$ cat src/rtl/seg7_pkg.sv
`default_nettype none
// ============================================================================
//  Package     : seg7_pkg
//  Description : Shared constants for the seven-segment display drivers.
//                SEG_LUT holds the active-low codes for hex digits 0..F with
//                the decimal point off (bit 7 = dp, bits 6:0 = g..a).
//  Revision    : 1.0  initial release
// ============================================================================
package seg7_pkg;

    // Index 15 is listed first so that SEG_LUT[nibble] selects the code.
    localparam logic [15:0][7:0] SEG_LUT = {
        8'h8E, 8'h86, 8'hA1, 8'hC6,   // F E D C
        8'h83, 8'h88, 8'h98, 8'h80,   // B A 9 8
        8'hF8, 8'h82, 8'h92, 8'h99,   // 7 6 5 4
        8'hB0, 8'hA4, 8'hF9, 8'hC0    // 3 2 1 0
    };

    localparam logic [7:0] SEG_BLANK = 8'hFF;
    localparam int         DP_BIT    = 7;

endpackage : seg7_pkg
`default_nettype wire

$ cat src/rtl/seg7_scan_driver_if.sv
`default_nettype none
// ============================================================================
//  Interface   : seg7_scan_driver_if
//  Description : Display-register side and pin side of the scan driver.
//                master = register/datapath block driving the display,
//                slave  = seg7_scan_driver.
//  Signals     : value_i  [4*NUM_DIGITS] hex nibbles, nibble k -> digit k
//                dp_i     [NUM_DIGITS]   decimal point per digit
//                blank_i  [NUM_DIGITS]   force digit dark
//                blink_i  [NUM_DIGITS]   digit blinks
//                lzb_en_i                leading-zero blanking enable
//                load_i                  capture all inputs into pending set
//                an_o     [NUM_DIGITS]   anode enables
//                seg_o    [8]            active-low segments, bit 7 = dp
//                frame_o                 one-cycle pulse at frame start
//  Revision    : 1.0  initial release
// ============================================================================
interface seg7_scan_driver_if #(
    parameter int NUM_DIGITS = 8
);
    logic [4*NUM_DIGITS-1:0] value_i;
    logic [NUM_DIGITS-1:0]   dp_i;
    logic [NUM_DIGITS-1:0]   blank_i;
    logic [NUM_DIGITS-1:0]   blink_i;
    logic                    lzb_en_i;
    logic                    load_i;
    logic [NUM_DIGITS-1:0]   an_o;
    logic [7:0]              seg_o;
    logic                    frame_o;

    modport master (
        output value_i, dp_i, blank_i, blink_i, lzb_en_i, load_i,
        input  an_o, seg_o, frame_o
    );

    modport slave (
        input  value_i, dp_i, blank_i, blink_i, lzb_en_i, load_i,
        output an_o, seg_o, frame_o
    );
endinterface : seg7_scan_driver_if
`default_nettype wire

$ cat src/rtl/seg7_hex_lut.sv
`default_nettype none
// ============================================================================
//  Module      : seg7_hex_lut
//  Description : Combinational hex nibble + decimal point to active-low
//                seven-segment code.
//  Ports       : i_nibble [4]  hex digit 0..F
//                i_dp          decimal point on
//                o_seg    [8]  active-low code, bit 7 = dp, bits 6:0 = g..a
//  Revision    : 1.0  initial release
// ============================================================================
module seg7_hex_lut
    import seg7_pkg::*;
(
    input  logic [3:0] i_nibble,
    input  logic       i_dp,
    output logic [7:0] o_seg
);

    always_comb begin
        o_seg = SEG_LUT[i_nibble];
        if (i_dp) begin
            o_seg[DP_BIT] = 1'b0;
        end
    end

endmodule : seg7_hex_lut
`default_nettype wire

$ cat src/rtl/seg7_scan_driver.sv
`default_nettype none
// ============================================================================
//  Module      : seg7_scan_driver
//  Description : Multiplexed NUM_DIGITS seven-segment driver. Inputs are
//                captured into a pending set on load_i and copied to the
//                display set at each frame boundary, so a frame always shows
//                one coherent snapshot. One shared segment bus is scanned
//                across the anode enables, CLK_DIV clocks per digit, with
//                the first clock of each slot dark to avoid ghosting.
//  Ports       : clk   system clock
//                rst   asynchronous active-high reset
//                bus   seg7_scan_driver_if.slave (inputs, an_o/seg_o/frame_o)
//  Revision    : 1.0  initial release
// ============================================================================
module seg7_scan_driver
    import seg7_pkg::*;
#(
    parameter int NUM_DIGITS    = 8,
    parameter int CLK_DIV       = 100000,
    parameter int BLINK_DIV     = 64,
    parameter bit AN_ACTIVE_LOW = 1'b1
) (
    input  logic              clk,
    input  logic              rst,
    seg7_scan_driver_if.slave bus
);

    localparam int IDX_W  = (NUM_DIGITS > 1) ? $clog2(NUM_DIGITS) : 1;
    localparam int CNT_W  = $clog2(CLK_DIV);
    localparam int FCNT_W = (BLINK_DIV > 1) ? $clog2(BLINK_DIV) : 1;

    localparam logic [CNT_W-1:0]      C_CNT_MAX  = CNT_W'(CLK_DIV - 1);
    localparam logic [IDX_W-1:0]      C_IDX_MAX  = IDX_W'(NUM_DIGITS - 1);
    localparam logic [FCNT_W-1:0]     C_FCNT_MAX = FCNT_W'(BLINK_DIV - 1);
    localparam logic [NUM_DIGITS-1:0] C_AN_OFF   = AN_ACTIVE_LOW ?
                                                   {NUM_DIGITS{1'b1}} :
                                                   {NUM_DIGITS{1'b0}};

    // Scan counters and blink state
    logic [CNT_W-1:0]        r_cnt;
    logic [IDX_W-1:0]        r_idx;
    logic [FCNT_W-1:0]       r_fcnt;
    logic                    r_phase;

    // Pending register set
    logic [4*NUM_DIGITS-1:0] r_pend_value;
    logic [NUM_DIGITS-1:0]   r_pend_dp;
    logic [NUM_DIGITS-1:0]   r_pend_blank;
    logic [NUM_DIGITS-1:0]   r_pend_blink;
    logic                    r_pend_lzb;

    // Display register set
    logic [4*NUM_DIGITS-1:0] r_disp_value;
    logic [NUM_DIGITS-1:0]   r_disp_dp;
    logic [NUM_DIGITS-1:0]   r_disp_blank;
    logic [NUM_DIGITS-1:0]   r_disp_blink;
    logic                    r_disp_lzb;

    // Registered outputs
    logic [NUM_DIGITS-1:0]   r_an;
    logic [7:0]              r_seg;
    logic                    r_frame;

    logic                    w_tick;
    logic                    w_commit;
    logic [3:0]              w_nibble;
    logic                    w_dp;
    logic                    w_blank;
    logic                    w_blink;
    logic [NUM_DIGITS-1:0]   w_onehot;
    logic                    w_lz_run;
    logic                    w_lz_sel;
    logic                    w_dark;
    logic [7:0]              w_code;
    logic [7:0]              w_seg_next;
    logic [NUM_DIGITS-1:0]   w_an_on;

    assign w_tick   = (r_cnt == C_CNT_MAX);
    assign w_commit = w_tick && (r_idx == C_IDX_MAX);

    // ------------------------------------------------------------------
    // Prescaler, digit index and blink phase
    // ------------------------------------------------------------------
    always_ff @(posedge clk or posedge rst) begin
        if (rst) begin
            r_cnt   <= '0;
            r_idx   <= '0;
            r_fcnt  <= '0;
            r_phase <= 1'b0;
        end else begin
            if (w_tick) begin
                r_cnt <= '0;
                r_idx <= (r_idx == C_IDX_MAX) ? '0 : r_idx + 1'b1;
            end else begin
                r_cnt <= r_cnt + 1'b1;
            end

            // Frame count advances only on commit, so the phase can never
            // change in the middle of a frame.
            if (w_commit) begin
                if (r_fcnt == C_FCNT_MAX) begin
                    r_fcnt  <= '0;
                    r_phase <= ~r_phase;
                end else begin
                    r_fcnt <= r_fcnt + 1'b1;
                end
            end
        end
    end

    // ------------------------------------------------------------------
    // Pending / display double buffer
    // ------------------------------------------------------------------
    always_ff @(posedge clk or posedge rst) begin
        if (rst) begin
            r_pend_value <= '0;
            r_pend_dp    <= '0;
            r_pend_blank <= '0;
            r_pend_blink <= '0;
            r_pend_lzb   <= 1'b0;
            r_disp_value <= '0;
            r_disp_dp    <= '0;
            r_disp_blank <= '0;
            r_disp_blink <= '0;
            r_disp_lzb   <= 1'b0;
        end else begin
            if (bus.load_i) begin
                r_pend_value <= bus.value_i;
                r_pend_dp    <= bus.dp_i;
                r_pend_blank <= bus.blank_i;
                r_pend_blink <= bus.blink_i;
                r_pend_lzb   <= bus.lzb_en_i;
            end
            // A load landing on the commit tick bypasses the pending set
            // so it is shown in the frame that starts immediately.
            if (w_commit) begin
                if (bus.load_i) begin
                    r_disp_value <= bus.value_i;
                    r_disp_dp    <= bus.dp_i;
                    r_disp_blank <= bus.blank_i;
                    r_disp_blink <= bus.blink_i;
                    r_disp_lzb   <= bus.lzb_en_i;
                end else begin
                    r_disp_value <= r_pend_value;
                    r_disp_dp    <= r_pend_dp;
                    r_disp_blank <= r_pend_blank;
                    r_disp_blink <= r_pend_blink;
                    r_disp_lzb   <= r_pend_lzb;
                end
            end
        end
    end

    // ------------------------------------------------------------------
    // Current digit select
    // ------------------------------------------------------------------
    always_comb begin
        w_nibble = 4'h0;
        w_dp     = 1'b0;
        w_blank  = 1'b0;
        w_blink  = 1'b0;
        w_onehot = '0;
        for (int k = 0; k < NUM_DIGITS; k++) begin
            if (r_idx == IDX_W'(k)) begin
                w_nibble    = r_disp_value[4*k +: 4];
                w_dp        = r_disp_dp[k];
                w_blank     = r_disp_blank[k];
                w_blink     = r_disp_blink[k];
                w_onehot[k] = 1'b1;
            end
        end
    end

    // Leading-zero blanking: walk from the most significant digit down,
    // keeping a running "everything at or above here is 0 with no dp".
    // Digit 0 is excluded so a zero value still shows one '0'.
    always_comb begin
        w_lz_run = 1'b1;
        w_lz_sel = 1'b0;
        for (int k = NUM_DIGITS - 1; k >= 0; k--) begin
            w_lz_run = w_lz_run & (r_disp_value[4*k +: 4] == 4'h0) & ~r_disp_dp[k];
            if ((k > 0) && (r_idx == IDX_W'(k))) begin
                w_lz_sel = w_lz_run & r_disp_lzb;
            end
        end
    end

    seg7_hex_lut u_hex_lut (
        .i_nibble (w_nibble),
        .i_dp     (w_dp),
        .o_seg    (w_code)
    );

    assign w_dark     = w_blank | w_lz_sel | (w_blink & r_phase);
    assign w_seg_next = w_dark ? SEG_BLANK : w_code;
    assign w_an_on    = AN_ACTIVE_LOW ? ~w_onehot : w_onehot;

    // ------------------------------------------------------------------
    // Output registers: one cycle behind the counters. Anodes are held
    // off for the cycle after cnt==0 so the segment bus settles on the
    // new digit before it is lit.
    // ------------------------------------------------------------------
    always_ff @(posedge clk or posedge rst) begin
        if (rst) begin
            r_an    <= C_AN_OFF;
            r_seg   <= SEG_BLANK;
            r_frame <= 1'b0;
        end else begin
            r_an    <= (r_cnt == '0) ? C_AN_OFF : w_an_on;
            r_seg   <= w_seg_next;
            r_frame <= w_commit;
        end
    end

    assign bus.an_o    = r_an;
    assign bus.seg_o   = r_seg;
    assign bus.frame_o = r_frame;

endmodule : seg7_scan_driver
`default_nettype wire

$ cat src/flat_wrapper.sv
// flat-port wrapper written by rule: the top's interface ports become plain ports
module seg7_scan_driver_flat import seg7_pkg::*;
#(
    parameter int NUM_DIGITS    = 8,
    parameter int CLK_DIV       = 100000,
    parameter int BLINK_DIV     = 64,
    parameter bit AN_ACTIVE_LOW = 1'b1
)
  (clk, rst, bus_value_i, bus_dp_i, bus_blank_i, bus_blink_i, bus_lzb_en_i, bus_load_i, bus_an_o, bus_seg_o, bus_frame_o);
  seg7_scan_driver_if #(.NUM_DIGITS(NUM_DIGITS)) bus_i ();
  input  logic clk;
  input  logic rst;
  input wire logic [$bits(bus_i.value_i)-1:0] bus_value_i;
  input wire logic [$bits(bus_i.dp_i)-1:0] bus_dp_i;
  input wire logic [$bits(bus_i.blank_i)-1:0] bus_blank_i;
  input wire logic [$bits(bus_i.blink_i)-1:0] bus_blink_i;
  input wire logic [$bits(bus_i.lzb_en_i)-1:0] bus_lzb_en_i;
  input wire logic [$bits(bus_i.load_i)-1:0] bus_load_i;
  output wire logic [$bits(bus_i.an_o)-1:0] bus_an_o;
  output wire logic [$bits(bus_i.seg_o)-1:0] bus_seg_o;
  output wire logic [$bits(bus_i.frame_o)-1:0] bus_frame_o;
  assign bus_i.value_i = bus_value_i;
  assign bus_i.dp_i = bus_dp_i;
  assign bus_i.blank_i = bus_blank_i;
  assign bus_i.blink_i = bus_blink_i;
  assign bus_i.lzb_en_i = bus_lzb_en_i;
  assign bus_i.load_i = bus_load_i;
  assign bus_an_o = bus_i.an_o;
  assign bus_seg_o = bus_i.seg_o;
  assign bus_frame_o = bus_i.frame_o;
  seg7_scan_driver #(.NUM_DIGITS(NUM_DIGITS), .CLK_DIV(CLK_DIV), .BLINK_DIV(BLINK_DIV), .AN_ACTIVE_LOW(AN_ACTIVE_LOW)) u_core (.clk(clk), .rst(rst), .bus(bus_i));
endmodule
$ cat config.mk
export PLATFORM = ihp-sg13g2
export DESIGN_NAME = seg7_scan_driver_flat
export DESIGN_NICKNAME = d
export VERILOG_FILES = /design/src/rtl/seg7_pkg.sv /design/src/rtl/seg7_scan_driver_if.sv /design/src/rtl/seg7_hex_lut.sv /design/src/rtl/seg7_scan_driver.sv /design/src/flat_wrapper.sv
export SDC_FILE = /design/constraint.sdc
export NUM_CORES = 1
export LEC_CHECK = 0
export BUFFER_PORTS_ARGS = -buffer_cell sg13g2_buf_2
export CORE_ASPECT_RATIO = 0.9
export CORE_MARGIN = 18
export CORE_UTILIZATION = 43
export CTS_BUF_LIST = sg13g2_buf_16
export CTS_CLUSTER_SIZE = 8
export DETAILED_ROUTE_END_ITERATION = 8
export GPL_ROUTABILITY_DRIVEN = 0
export PLACE_DENSITY = 0.72
export RECOVER_POWER = 100
export REMOVE_ABC_BUFFERS = 1
export SLEW_MARGIN = 25
export SYNTH_ARGS = -nofsm -noshare
export SYNTH_HDL_FRONTEND = slang
export SYNTH_SLANG_ARGS = --single-unit
$ cat constraint.sdc
create_clock -name clk -period 3.5 [get_ports clk]
set_input_delay 0.175 -clock clk [delete_from_list [all_inputs] [get_ports clk]]
set_output_delay 0.175 -clock clk [all_outputs]
set_load 0.1 [all_outputs]
# --- Word level (Yosys, flattened, before mapping) ---
# Memory sizes are Yosys's and may differ from the RTL's.
# Index checks and enable logic that the tools add are counted.
word_totals:
  ff_bits: 158
  mem_bits_ro: 128
  inputBits: 60
  n_memories: 1
memory_table:
  columns: ["memory", "words", "width", "read_ports", "rd_clocked_by_memory_dff", "write_ports", "line", "rtl"]
  rows:
  - ["(no name shown)", 16, 8, 1, 0, 0, "seg7_hex_lut.sv:20", "o_seg = SEG_LUT[i_nibble];"]
op_classes:
  n_addsub: 3
  magnitude_cmp: 1
  eq_ne: 9
  mux: 59
  n_bitwise: 32
  reduce_logical: 11
op_table:
  columns: ["operator", "count"]
  rows:
  - ["8-bit two-way mux", 6]
  - ["1-bit two-way mux", 41]
  - ["32-bit two-way mux", 1]
  - ["4-bit two-way mux", 8]
  - ["4-bit logical NOT", 7]
  - ["1-bit bitwise AND", 21]
  - ["17-bit by 1-bit adder with 17-bit output (second input constant)", 1]
  - ["17-bit equality test (second input constant)", 1]
  - ["17-bit logical NOT", 1]
  - ["17-bit two-way mux", 1]
  - ["3-bit equality test (second input constant)", 4]
  - ["1-bit NOT", 8]
  - ["8-bit NOT", 1]
  - ["6-bit by 1-bit adder with 6-bit output (second input constant)", 1]
  - ["3-bit by 2-bit equality test with 1-bit output (second input constant)", 2]
  - ["6-bit equality test (second input constant)", 1]
  - ["6-bit two-way mux", 1]
  - ["4-bit by 5-bit < comparator with 1-bit output (second input constant)", 1]
  - ["3-bit by 1-bit adder with 3-bit output (second input constant)", 1]
  - ["3-bit by 1-bit equality test with 1-bit output (second input constant)", 1]
  - ["3-bit logical NOT", 1]
  - ["3-bit two-way mux", 1]
  - ["1-bit OR", 2]
  - ["2-bit AND reduction", 1]
  - ["1-bit logical AND", 1]

# --- Logic depth before layout (Yosys ltp) ---
# Gate-level depths: netlist of run 1.
logic_depth:
  word_depth: 19
  mapped_depth: 10
  ltp_nobuf: 6

# --- Modules after synthesis ---
# Synthesis of run 1 repeated with hierarchy kept, for this count alone.
hier_totals:
  cells_unflattened: 539
  area_unflattened_um2: 12778.5
by_module_without_submodules:
  columns: ["mod", "n_inst", "cells_each", "area_per_inst_um2", "seq_area_each_um2"]
  rows:
  - ["seg7_scan_driver", 1, 500, 12355.8, 7740.2]
  - ["seg7_hex_lut", 1, 39, 422.6, 0.0]

# --- Least setup slack after synthesis of run 1 ---
# Ideal clock, no wire load.
synth_path:
  path_type: "reg-to-reg"
  startpoint: "register u_core.r_cnt[0]"
  endpoint: "register u_core.r_phase"
  arrival_ps: 1198
  slack_ps: 2180
  stages_incl_launch_ff: 9
  period_less_slack_ps: 1320
  path_cell_list: "dfrbpq_1 > buf_8 > and4_2 > nand2_2 > nor4_2 > and4_1 > buf_8 > nand4_1 > xnor2_1"
synth_between:
  elab_chain_len: 3
synth_rtl:
  columns: ["item", "line", "rtl"]
  rows:
  - ["start, declared", "seg7_scan_driver.sv:40", "logic [CNT_W-1:0] r_cnt;"]
  - ["start signal, assigned", "seg7_scan_driver.sv:95", "r_cnt <= r_cnt + 1'b1;"]
  - ["17-bit equality test", "seg7_scan_driver.sv:78", "assign w_tick = (r_cnt == C_CNT_MAX);"]
  - ["1-bit logical AND", "seg7_scan_driver.sv:79", "assign w_commit = w_tick && (r_idx == C_IDX_MAX);"]
  - ["2-bit AND reduction (no line)", null, null]
  - ["end signal, assigned", "seg7_scan_driver.sv:103", "r_phase <= ~r_phase;"]
  - ["end, declared", "seg7_scan_driver.sv:43", "logic r_phase;"]
# No other way between the ends.
# A chain may end at the register's enable or synchronous reset.

# --- Worst setup path in the final report of run 1 ---
layout_path:
  startpoint: "register u_core.r_cnt[0]"
  endpoint: "register u_core.r_disp_blank[3]"
layout_between:
  elab_chain_len: 2
layout_rtl:
  columns: ["item", "line", "rtl"]
  rows:
  - ["17-bit equality test", "seg7_scan_driver.sv:78", null]
  - ["1-bit logical AND", "seg7_scan_driver.sv:79", null]
  - ["end signal, assigned", "seg7_scan_driver.sv:140", "r_disp_blank <= bus.blank_i;"]
  - ["end signal, assigned", "seg7_scan_driver.sv:146", "r_disp_blank <= r_pend_blank;"]
  - ["end, declared", "seg7_scan_driver.sv:55", "logic [NUM_DIGITS-1:0] r_disp_blank;"]
# No other way between the ends.

==> out/results.ini, run 1 <==
[run_status]
status=complete, but fails checks
failed_checks=max-fanout violations

[clocking]
root_buffer=buf_16
cts_setup_buffers=0
cts_hold_buf=0
cts.repair.resized=0
clock_latency_ns=0.28
cts_tree=built
htreeDepth=5
cts_buffers=49
cts.path.max_buffers=3
clk_pin_slew_ns=0.02
cts.sinks=158

[floorplan]
die_y_microns=200
placementRows=43
die_x_microns=218
core-area_sq_um=29500
num_tap_cells=0
die_area_sq_um=43600
io_pins=77
start_util_pct=43.5

[worst_setup_path]
cp.arrival_ns=2.19
r2r_slack_ns=1.47
startpoint_type=flop
criticalPathCategory=reg2reg
crit-reg2reg-launch=u_core.r_cnt[0]
ff2ff_path_depth=6
crit_path_end=u_core.r_disp_blank[3]
cp-end-kind=flop
crit_required_ns=3.66
crit_start=u_core.r_cnt[0]
path_max_fanout=8
rr_endpoint=u_core.r_disp_blank[3]

[power]
p_per_area_nw_per_um2=341
seqPwrFrac_pct=46.6
swShare_pct=14.5
power.switching_mw=0.775
p_int_mw=4.57
power.total_mw=5.34
power_frac_clock_pct=51.1
vdd_drop_max_mv=4.01
p_comb_share_pct=2.3
p_leak_nw=1000

[timing]
min_period_ns=2.03
setup-tns-final_ns=0
fin_crit_sh_pct=58.0
hold_violations=0
clock_skew_ns=0.00501
drv_fanout=1
fmax_mhz=493
rsz0062_at_grt=no
setup_viol=0
worst_pin_slew_ns=0.619
relSlewSlack_pct=75.3
maxSlewViolCount=0

[synthesis]
synth_ff_type=dfrbpq_1
synthCells=550
synth_sequential_area_ratio_pct=60.3
synth_cell_type_count=35
syn_area_sq_um=12800
ys_warn_count=1
ys_seq_elements=158
avgSynthCellArea_sq_um=23.3

[cells_and_area]
nets=766
diodes=0
drive_gt1_share_pct=15.7
nFillCells=1495
fin_util_pct=53.1
seqCellArea_sq_um=7740
final_common_cell=dfrbpq_1
final_area_sq_um=15700
area_delta_synth_final_pct=22.1
final_cell_mix=158 x dfrbpq_1, 125 x mux2_1, 79 x buf_1
multiInputGateArea_sq_um=4440

[global_route]
grt_pass1_vias=5092
grt_pass1_wl_microns=33800
grt_use_total_pct=6.69
grt_overflow=0
grt_max_degree=17
antenna_found_initial=0

[routing]
wl_per_cell_microns=29.9
dr.pass1.iters=4
drc=0
vias=4569
drt-vias-per-instance=6.47
first_iter_violations=195
ant_nets=0
wl_microns=21100

[flow_run]
cap_violations=0

[min_path]
min_path_type=in2reg

[placement]
place_area_sq_um=13500
hpwl_microns=16000
io_buffer_count=76

how the worst min path moves through the flow:
stage,start,end,slack [ns],depth (start not counted)
6_report,bus_value_i[9],u_core.r_pend_value[9],0.10,2
5_1_grt,bus_value_i[9],u_core.r_pend_value[9],0.08,2
3_5_place_dp,u_core.r_fcnt[2],u_core.r_fcnt[2],0.27,1
3_3_place_gp,u_core.r_fcnt[2],u_core.r_fcnt[2],0.27,1
4_1_cts,bus_value_i[9],u_core.r_pend_value[9],0.08,2
2_1_floorplan,u_core.r_fcnt[2],u_core.r_fcnt[2],0.26,1
layout make-up:
cell class                      count  share of cell area [%]
Sequential cell                   158                    49.4
Clock inverter                      2                  0.0695
Inverter                           29                    1.01
Timing Repair Buffer              137                    7.02
Multi-Input combinational cell    331                    28.3
Clock buffer                       49                    14.2
state kept, by name, summed over array words and instances, names as in the netlist:
name	flops
u_core.r_disp_blank	8
u_core.r_disp_lzb	1
u_core.r_pend_blink	8
u_core.r_phase	1
u_core.r_pend_lzb	1
u_core.r_idx	3
u_core.bus.frame_o	1
u_core.bus.an_o	8
u_core.r_disp_value	32
u_core.r_disp_dp	8
u_core.r_pend_value	32
u_core.r_pend_dp	8
u_core.r_pend_blank	8
u_core.r_disp_blink	8
u_core.bus.seg_o	8
u_core.r_fcnt	6
u_core.r_cnt	17
kinds of logic (layout without fill, tap and decap cells):
logic type,Yosys count,after routing,synth area share (%)
flops,158,158,60.3
mux,128,128,18.6
simple gates,127,127,9.21
buf+inv,61,217,4.81
compound gates,52,52,4.38
xor+xnor,24,24,2.71
metal layers:
| layer | routed length, microns | global-route usage (%) |
|---|---|---|
| Metal2 | 11100 | 16.3 |
| Metal5 | 0 | 0 |
| Metal4 | 347 | 0 |
| Metal3 | 9660 | 11.1 |
stage by stage:
step	cells	setup WS [ns]	hold WS, ns
floorplan	518	-1.70	0.259
global placement	655	1.67	0.269
detailed placement	655	1.55	0.273
CTS	706	1.53	0.0787
global route	706	1.31	0.0788
finish	706	1.47	0.102
power by group through the flow:
| stage | clock, mW | sequential, mW | combinational (mW) |
|---|---|---|---|
| 2_1_floorplan | 0 | 2.52 | 0.0659 |
| 3_3_place_gp | 0 | 2.51 | 0.121 |
| 3_5_place_dp | 0 | 2.51 | 0.123 |
| 4_1_cts | 2.75 | 2.49 | 0.125 |
| 5_1_grt | 2.84 | 2.49 | 0.135 |
| 6_report | 2.73 | 2.49 | 0.122 |
synthesized netlist by cell type (2+ instances only):
library cell | instances | share of area, %
dfrbpq_1 | 158 | 60
mux2_1 | 125 | 18
inv_1 | 29 | 1.2
nand2_1 | 24 | 1.4
nor2_1 | 21 | 1.2
nand3_1 | 17 | 1.2
o21ai_1 | 17 | 1.2
xnor2_1 | 17 | 1.9
a21oi_1 | 11 | 0.78
buf_1 | 11 | 0.62
nor4_1 | 11 | 0.93
buf_8 | 10 | 1.8
nor2b_1 | 10 | 0.71
nor3_1 | 10 | 0.71
a221oi_1 | 9 | 1.0
nand4_1 | 9 | 0.76
a22oi_1 | 8 | 0.68
and2_1 | 8 | 0.57
buf_4 | 8 | 0.90
xor2_1 | 7 | 0.79
a21o_1 | 6 | 0.59
and3_1 | 3 | 0.30
buf_2 | 3 | 0.21
mux4_1 | 3 | 0.89
nand2_2 | 3 | 0.25
nand3b_1 | 2 | 0.20
nor3_2 | 2 | 0.25
critical path, cell delays in order, from the launching register on:
cell      delay (ns)
dfrbpq_1        0.24
and4_2          0.22
nand2_1         0.16
nor4_1          0.55
buf_1           0.29
buf_1           0.24
mux2_1          0.21
No activity file was read; power rests on OpenSTA's default activity.
==> run 2, diff against run 1 <==
==> constraint.sdc (replaced) <==
create_clock -name clk -period 1.9 [get_ports clk]
set_input_delay 0.095 -clock clk [delete_from_list [all_inputs] [get_ports clk]]
set_output_delay 0.095 -clock clk [all_outputs]
set_load 0.1 [all_outputs]
==> run 2 against run 1 <==
Register-to-register slack worse by 1.3 ns. Critical path type unchanged. Worst hold slack got worse by 0.077 ns. Fmax rose by 17%. Final area up 0.76%. Sequential power is 84% higher. Final cell count is 1.7% higher. The flow still finishes with violations (max-fanout violations).
==> out/results.ini, run 2 (same netlist as run 1, synthesis figures left out) <==
[routing]
dr.pass1.iters=4  ; unchanged
drc=0  ; unchanged
routed-wl-metal4_microns=824  ; was 347 microns
ant_nets=0  ; unchanged
wl_metal3_microns=9790  ; was 9660 microns
vias=4693  ; was 4569
first_iter_violations=196  ; was 195
wl_metal2_microns=11700  ; was 11100 microns
wl_microns=22400  ; was 21100 microns
drt-vias-per-instance=6.54  ; was 6.47
wl_per_cell_microns=31.1  ; was 29.9 microns

[placement]
place_area_sq_um=13600  ; was 13500 sq um
io_buffer_count=76  ; unchanged
hpwl_microns=16900  ; was 16000 microns

[run_status]
status=complete, but fails checks  ; unchanged
failed_checks=max-fanout violations  ; unchanged

[timing]
rsz0062_at_grt=no  ; unchanged
hold_violations=0  ; unchanged
worst_pin_slew_ns=0.448  ; was 0.619 ns
setup-tns-final_ns=0  ; unchanged
drv_fanout=1  ; unchanged
min_period_ns=1.73  ; was 2.03 ns
timing.hold.ws_ns=0.0246  ; was 0.102 ns
fin_crit_sh_pct=91.3  ; was 58.0%
relSlewSlack_pct=82.1  ; was 75.3%
setup_viol=0  ; unchanged
maxSlewViolCount=0  ; unchanged
fmax_mhz=577  ; was 493 MHz
clock_skew_ns=0.00605  ; was 0.00501 ns

[floorplan]
die_area_sq_um=43600  ; unchanged
num_tap_cells=0  ; unchanged
die_y_microns=200  ; unchanged
placementRows=43  ; unchanged
die_x_microns=218  ; unchanged
start_util_pct=43.5  ; unchanged
core-area_sq_um=29500  ; unchanged
io_pins=77  ; unchanged

[cells_and_area]
fin_util_pct=53.5  ; was 53.1%
seqCellArea_sq_um=7740  ; unchanged
multiInputGateArea_sq_um=4450  ; was 4440 sq um
nFillCells=1509  ; was 1495
reg_top3=u_core.r_disp_value x32, u_core.r_pend_value x32, u_core.r_cnt x17  ; unchanged
final_cell_mix=158 x dfrbpq_1, 125 x mux2_1, 87 x buf_1  ; was 158 x dfrbpq_1, 125 x mux2_1, 79 x buf_1
area_delta_synth_final_pct=23.1  ; was 22.1%
final_common_cell=dfrbpq_1  ; unchanged
drive_gt1_share_pct=16.0  ; was 15.7%
nets=778  ; was 766
diodes=0  ; unchanged
final_area_sq_um=15800  ; was 15700 sq um

[worst_setup_path]
path_max_fanout=8  ; unchanged
cp-end-kind=flop  ; unchanged
cp.arrival_ns=1.89  ; was 2.19 ns
timing.critical_path.buf_inv=3  ; was 2
startpoint_type=flop  ; unchanged
criticalPathCategory=reg2reg  ; unchanged
crit_path_cell_trace=buf_1 -> nand2_2 -> nor4_1 -> buf_2 -> buf_1 -> mux2_1  ; was and4_2 -> nand2_1 -> nor4_1 -> buf_1 -> buf_1 -> mux2_1
cp_slowest_cell=nor4_1  ; unchanged
slowest_delay_ns=0.28  ; was 0.55 ns
crit_family=buffers and inverters  ; was simple AND/OR/NAND/NOR gates
crit_required_ns=2.06  ; was 3.66 ns
cp_common_cell=buf_1  ; unchanged

[clocking]
cts_buffers=49  ; unchanged
clk_pin_slew_ns=0.02  ; about the same
clock_latency_ns=0.29  ; was 0.28 ns
cts_setup_buffers=0  ; unchanged
root_buffer=buf_16  ; unchanged
cts.path.max_buffers=3  ; unchanged
cts.sinks=158  ; unchanged
htreeDepth=5  ; unchanged
cts_tree=built  ; unchanged

[global_route]
grt_pass1_wl_microns=34400  ; was 33800 microns
grt_overflow=0  ; unchanged
grt_pass1_vias=5022  ; was 5092
antenna_found_initial=0  ; unchanged
grt_use_total_pct=7.00  ; was 6.69%
grt_max_degree=17  ; unchanged

[power]
p_per_area_nw_per_um2=623  ; was 341 nW/um^2
vdd_drop_max_mv=5.08  ; was 4.01 mV
p_leak_nw=992  ; was 1000 nW
power.total_mw=9.84  ; was 5.34 mW

[min_path]
min_path_type=in2reg  ; unchanged

[flow_run]
cap_violations=0  ; unchanged

## run 2: changes by cell type in the layout (fill, tap and decap cells not counted), sizes merged
cell,delta
buf,+11
dlygate4sd3,+1
## run 2: metrics by stage
stage	std cells	setup slack (ns)
floorplan	518	-3.30
global placement	666	0.301
detailed placement	666	0.137
CTS	718	0.130
global route	718	0.0333
finish	718	0.166
## run 2: area by class of cell
class	count	area share, %
Clock buffer	49	14.1
Inverter	29	1.00
Clock inverter	2	0.0689
Sequential cell	158	49.0
Timing Repair Buffer	149	7.70
Multi-Input combinational cell	331	28.1
## run 2: worst reg2reg max path: stages, from the launching register on
cell      delay, ns
dfrbpq_1       0.27
buf_1          0.25
nand2_2        0.13
nor4_1         0.28
buf_2          0.21
buf_1          0.25
mux2_1         0.22
## run 2: timing repair
item                                   in CTS  in global routing
hold buffers                                1                  0
resized for setup                           0                  0
setup endpoints to repair                   0                  0
endpoints found under the hold margin       1                  0
## run 2: power breakdown
| part | switching, mW | internal (mW) |
|---|---|---|
| clock network | 1.29 | 3.73 |
| registers | 0.0202 | 4.57 |
| logic | 0.115 | 0.113 |
| total | 1.42 | 8.42 |
## run 2: routing by layer
metal,share of wire (%),track usage (%)
Metal5,0,0
Metal4,3.7,0.290
Metal3,44,11.0
Metal2,53,17.6
## run 2: worst paths after layout
path	endpoint	depth (start not counted)	slack, ns	startpoint
max	u_core.r_disp_value[13]	6	0.17	u_core.r_idx[2]
min	u_core.r_pend_dp[6]	2	0.02	bus_dp_i[6]
max reg2reg	u_core.r_disp_value[13]	6	0.17	u_core.r_idx[2]
min reg2reg	u_core.r_cnt[14]	1	0.29	u_core.r_cnt[14]
max in group asynchronous	u_core.r_pend_value[26]	5	0.99	rst
min in group asynchronous	u_core.r_pend_value[16]	2	0.12	rst
==> run 3, diff against run 2 <==
--- a/config.mk
+++ b/config.mk
@@ -19,4 +19,5 @@
 export SLEW_MARGIN = 25
 export SYNTH_ARGS = -nofsm -noshare
 export SYNTH_HDL_FRONTEND = slang
+export SYNTH_HIERARCHICAL = 1
 export SYNTH_SLANG_ARGS = --single-unit
==> run 3 against run 2 <==
The flow still finishes with violations (max-fanout violations). Sequential share of layout area fell by 0.31 points. Routed wire length is 5.8% lower. Register-to-register slack improved by 0.04 ns. Final area up 0.64%. Total power about the same. Worst hold slack better by 0.0016 ns. Global-route usage down 0.30 points. Sequential power about the same. Clock power about the same. First-iteration DRC count is 11% higher. Critical endpoint is now u_core/r_disp_value[17]. Largest power group unchanged. Critical path type unchanged. Die area decreased by 0.34%.
==> out/results.ini, run 3 <==
[routing]
wl_microns=21100  ; was 22400 microns
wl_per_cell_microns=29.8  ; was 31.1 microns
ant_nets=0  ; unchanged
drc=0  ; unchanged
first_iter_violations=218  ; was 196
dr.pass1.iters=4  ; unchanged
drt-vias-per-instance=6.39  ; was 6.54
vias=4520  ; was 4693

[synthesis]
synthCells=539  ; was 550
avgSynthCellArea_sq_um=23.7  ; was 23.3 sq um
syn_area_sq_um=12800  ; about the same
synth_most_common_cell=dfrbpq_1  ; unchanged
ys_seq_elements=158  ; unchanged
synth_area_leader_cell=dfrbpq_1  ; unchanged
synthTopCellsByArea=dfrbpq_1 61%, mux2_1 17%, xnor2_1 2.3%  ; was dfrbpq_1 60%, mux2_1 18%, xnor2_1 1.9%
synth_cell_type_count=34  ; was 35
yosysTopAreaCellShare_pct=60.6  ; was 60.3%
netlist_top_cells_count=158 x dfrbpq_1, 123 x mux2_1, 36 x inv_1  ; was 158 x dfrbpq_1, 125 x mux2_1, 29 x inv_1
ys_warn_count=5  ; was 1
synth_sequential_area_ratio_pct=60.6  ; was 60.3%
synth_ff_type=dfrbpq_1  ; unchanged

[timing]
fin_crit_sh_pct=89.2  ; was 91.3%
rsz0062_at_grt=no  ; unchanged
fmax_mhz=590  ; was 577 MHz
min_period_ns=1.70  ; was 1.73 ns
worst_pin_slew_ns=0.521  ; was 0.448 ns
drv_fanout=1  ; unchanged
relSlewSlack_pct=79.2  ; was 82.1%
setup_viol=0  ; unchanged
hold_violations=0  ; unchanged
maxSlewViolCount=0  ; unchanged
clock_skew_ns=0.00501  ; was 0.00605 ns
fin_ws_ns=0.205  ; was 0.166 ns

[floorplan]
die_x_microns=218  ; about the same
num_tap_cells=0  ; unchanged
die_y_microns=200  ; about the same
die_area_sq_um=43400  ; was 43600 sq um
core-area_sq_um=29500  ; unchanged
io_pins=77  ; unchanged
start_util_pct=43.3  ; was 43.5%
placementRows=43  ; unchanged

[flow_run]
cap_violations=0  ; unchanged

[worst_setup_path]
slowest_delay_ns=0.28  ; about the same
cp.arrival_ns=1.85  ; was 1.89 ns
startpoint_type=flop  ; unchanged
ff2ff_path_depth=7  ; was 6
crit_path_cell_trace=nor4_2 -> and4_1 -> nand4_1 -> inv_4 -> buf_8 -> buf_1 -> mux2_1  ; was buf_1 -> nand2_2 -> nor4_1 -> buf_2 -> buf_1 -> mux2_1
crit_family=simple AND/OR/NAND/NOR gates  ; was buffers and inverters
cp-end-kind=flop  ; unchanged
cp_slowest_cell=nand4_1  ; was nor4_1
r2r_slack_ns=0.20  ; was 0.17 ns
rr_endpoint=u_core/r_disp_value[17]  ; was u_core.r_disp_value[13]
crit_required_ns=2.06  ; about the same
path_max_fanout=8  ; unchanged
timing.critical_path.buf_inv=3  ; unchanged
criticalPathCategory=reg2reg  ; unchanged
crit-reg2reg-launch=u_core/r_cnt[12]  ; was u_core.r_idx[2]

[clocking]
root_buffer=buf_16  ; unchanged
cts_hold_buf=1  ; unchanged
clock_latency_ns=0.29  ; about the same
htreeDepth=5  ; unchanged
cts.sinks=158  ; unchanged
clk_pin_slew_ns=0.02  ; about the same
cts.path.max_buffers=3  ; unchanged
cts_setup_buffers=0  ; unchanged
cts.repair.resized=0  ; unchanged
cts_buffers=49  ; unchanged
cts_tree=built  ; unchanged

[placement]
io_buffer_count=76  ; unchanged
place_area_sq_um=13600  ; about the same
hpwl_microns=15800  ; was 16900 microns
place_ws_ns=0.216  ; was 0.137 ns
dp.cells=649  ; was 666

[power]
p_leak_nw=990  ; was 992 nW
vdd_drop_max_mv=9.40  ; was 5.08 mV
power.total_mw=9.84  ; about the same
p_per_area_nw_per_um2=619  ; was 623 nW/um^2

[global_route]
antenna_found_initial=0  ; unchanged
grt_max_degree=17  ; unchanged
grt_use_total_pct=6.70  ; was 7.00%
grt_pass1_vias=4890  ; was 5022
grt_pass1_wl_microns=33400  ; was 34400 microns
grt_overflow=0  ; unchanged

[cells_and_area]
area_delta_synth_final_pct=24.4  ; was 23.1%
nets=767  ; was 778
final_cell_mix=158 x dfrbpq_1, 123 x mux2_1, 76 x buf_1  ; was 158 x dfrbpq_1, 125 x mux2_1, 87 x buf_1
finalNonFillerCells=707  ; was 718
diodes=0  ; unchanged
final_common_cell=dfrbpq_1  ; unchanged
reg_top3=u_core/r_disp_value x32, u_core/r_pend_value x32, u_core/r_cnt x17  ; was u_core.r_disp_value x32, u_core.r_pend_value x32, u_core.r_cnt x17
final_area_sq_um=15900  ; was 15800 sq um
drive_gt1_share_pct=17.1  ; was 16.0%

[min_path]
hold_start=bus_value_i[25]  ; was bus_dp_i[6]
min_path_cells=2  ; unchanged
worstHoldEndpoint=u_core/r_pend_value[25]  ; was u_core.r_pend_dp[6]
min_path_type=in2reg  ; unchanged

[run_status]
failed_checks=max-fanout violations  ; unchanged
status=complete, but fails checks  ; unchanged

run 3: cell count changes after synthesis, moves of 6 or more:
cell,previous run,this run
a21o_1,6,0
inv_1,29,36
and3_1,3,10
buf_4,8,1
nand2_1,24,16
a221oi_1,9,3
run 3: per-layer routing:
metal / vias to the layer above / routed length [microns] / global-route usage (%)
Metal4: 0 / 357 / 0
Metal3: 52 / 9830 / 11.2
Metal1: 2358 / - / -
Metal2: 2110 / 10900 / 16.2
Metal5: - / 0 / 0
run 3: where the power goes:
group	total (mW)	switching, mW	internal [mW]
Sequential	4.60	0.0192	4.58
Combinational	0.235	0.115	0.120
Clock	5.00	1.27	3.73
run 3: cells by family after synthesis:
| group | Yosys count | share of synthesized area (%) |
|---|---|---|
| multiplexers | 130 | 19.6 |
| buffers and inverters | 67 | 4.73 |
| XOR/XNOR | 26 | 2.95 |
| AND/OR/NAND/NOR | 123 | 9.46 |
| flip-flops | 158 | 60.6 |
| AO/OA/AOI/OAI | 35 | 2.74 |
run 3: worst max path at each step:
| stage | to | slack, ns | cells after the start | startpoint |
|---|---|---|---|---|
| 2_1_floorplan | u_core/bus.an_o[0] | -1.09 | 1 | rst |
| 3_3_place_gp | u_core/bus.seg_o[5] | 0.28 | 12 | u_core/r_idx[2] |
| 3_5_place_dp | u_core/bus.seg_o[5] | 0.22 | 12 | u_core/r_idx[2] |
| 4_1_cts | u_core/bus.seg_o[5] | 0.23 | 12 | u_core/r_idx[2] |
| 5_1_grt | u_core/r_disp_value[17] | 0.03 | 7 | u_core/r_cnt[0] |
| 6_report | u_core/r_disp_value[17] | 0.20 | 7 | u_core/r_cnt[12] |
run 3: cell type report:
type / count / area [sq um]
clock buffer: 49 / 2220
sequential: 158 / 7740
clock inverter: 2 / 10.9
fill: 1502 / 13600
multi-input combinational: 314 / 4420
timing repair buffer: 147 / 1290
inverter: 37 / 207
run 3: worst reg2reg max path: stages, from the launching register on:
cell and delay (ns):
dfrbpq_1 0.21, nor4_2 0.19, and4_1 0.21, nand4_1 0.28, inv_4 0.14, buf_8 0.11, buf_1 0.20, mux2_1 0.22
run 3: stage by stage:
stage,TNS (ns),hold WS (ns),util (%)
floorplan,-172.61,0.237,-
global placement,0,0.269,46.1
detailed placement,0,0.272,46.1
CTS,0,0.00118,53.8
global route,0,0.00108,53.9
finish,0,0.0262,53.9
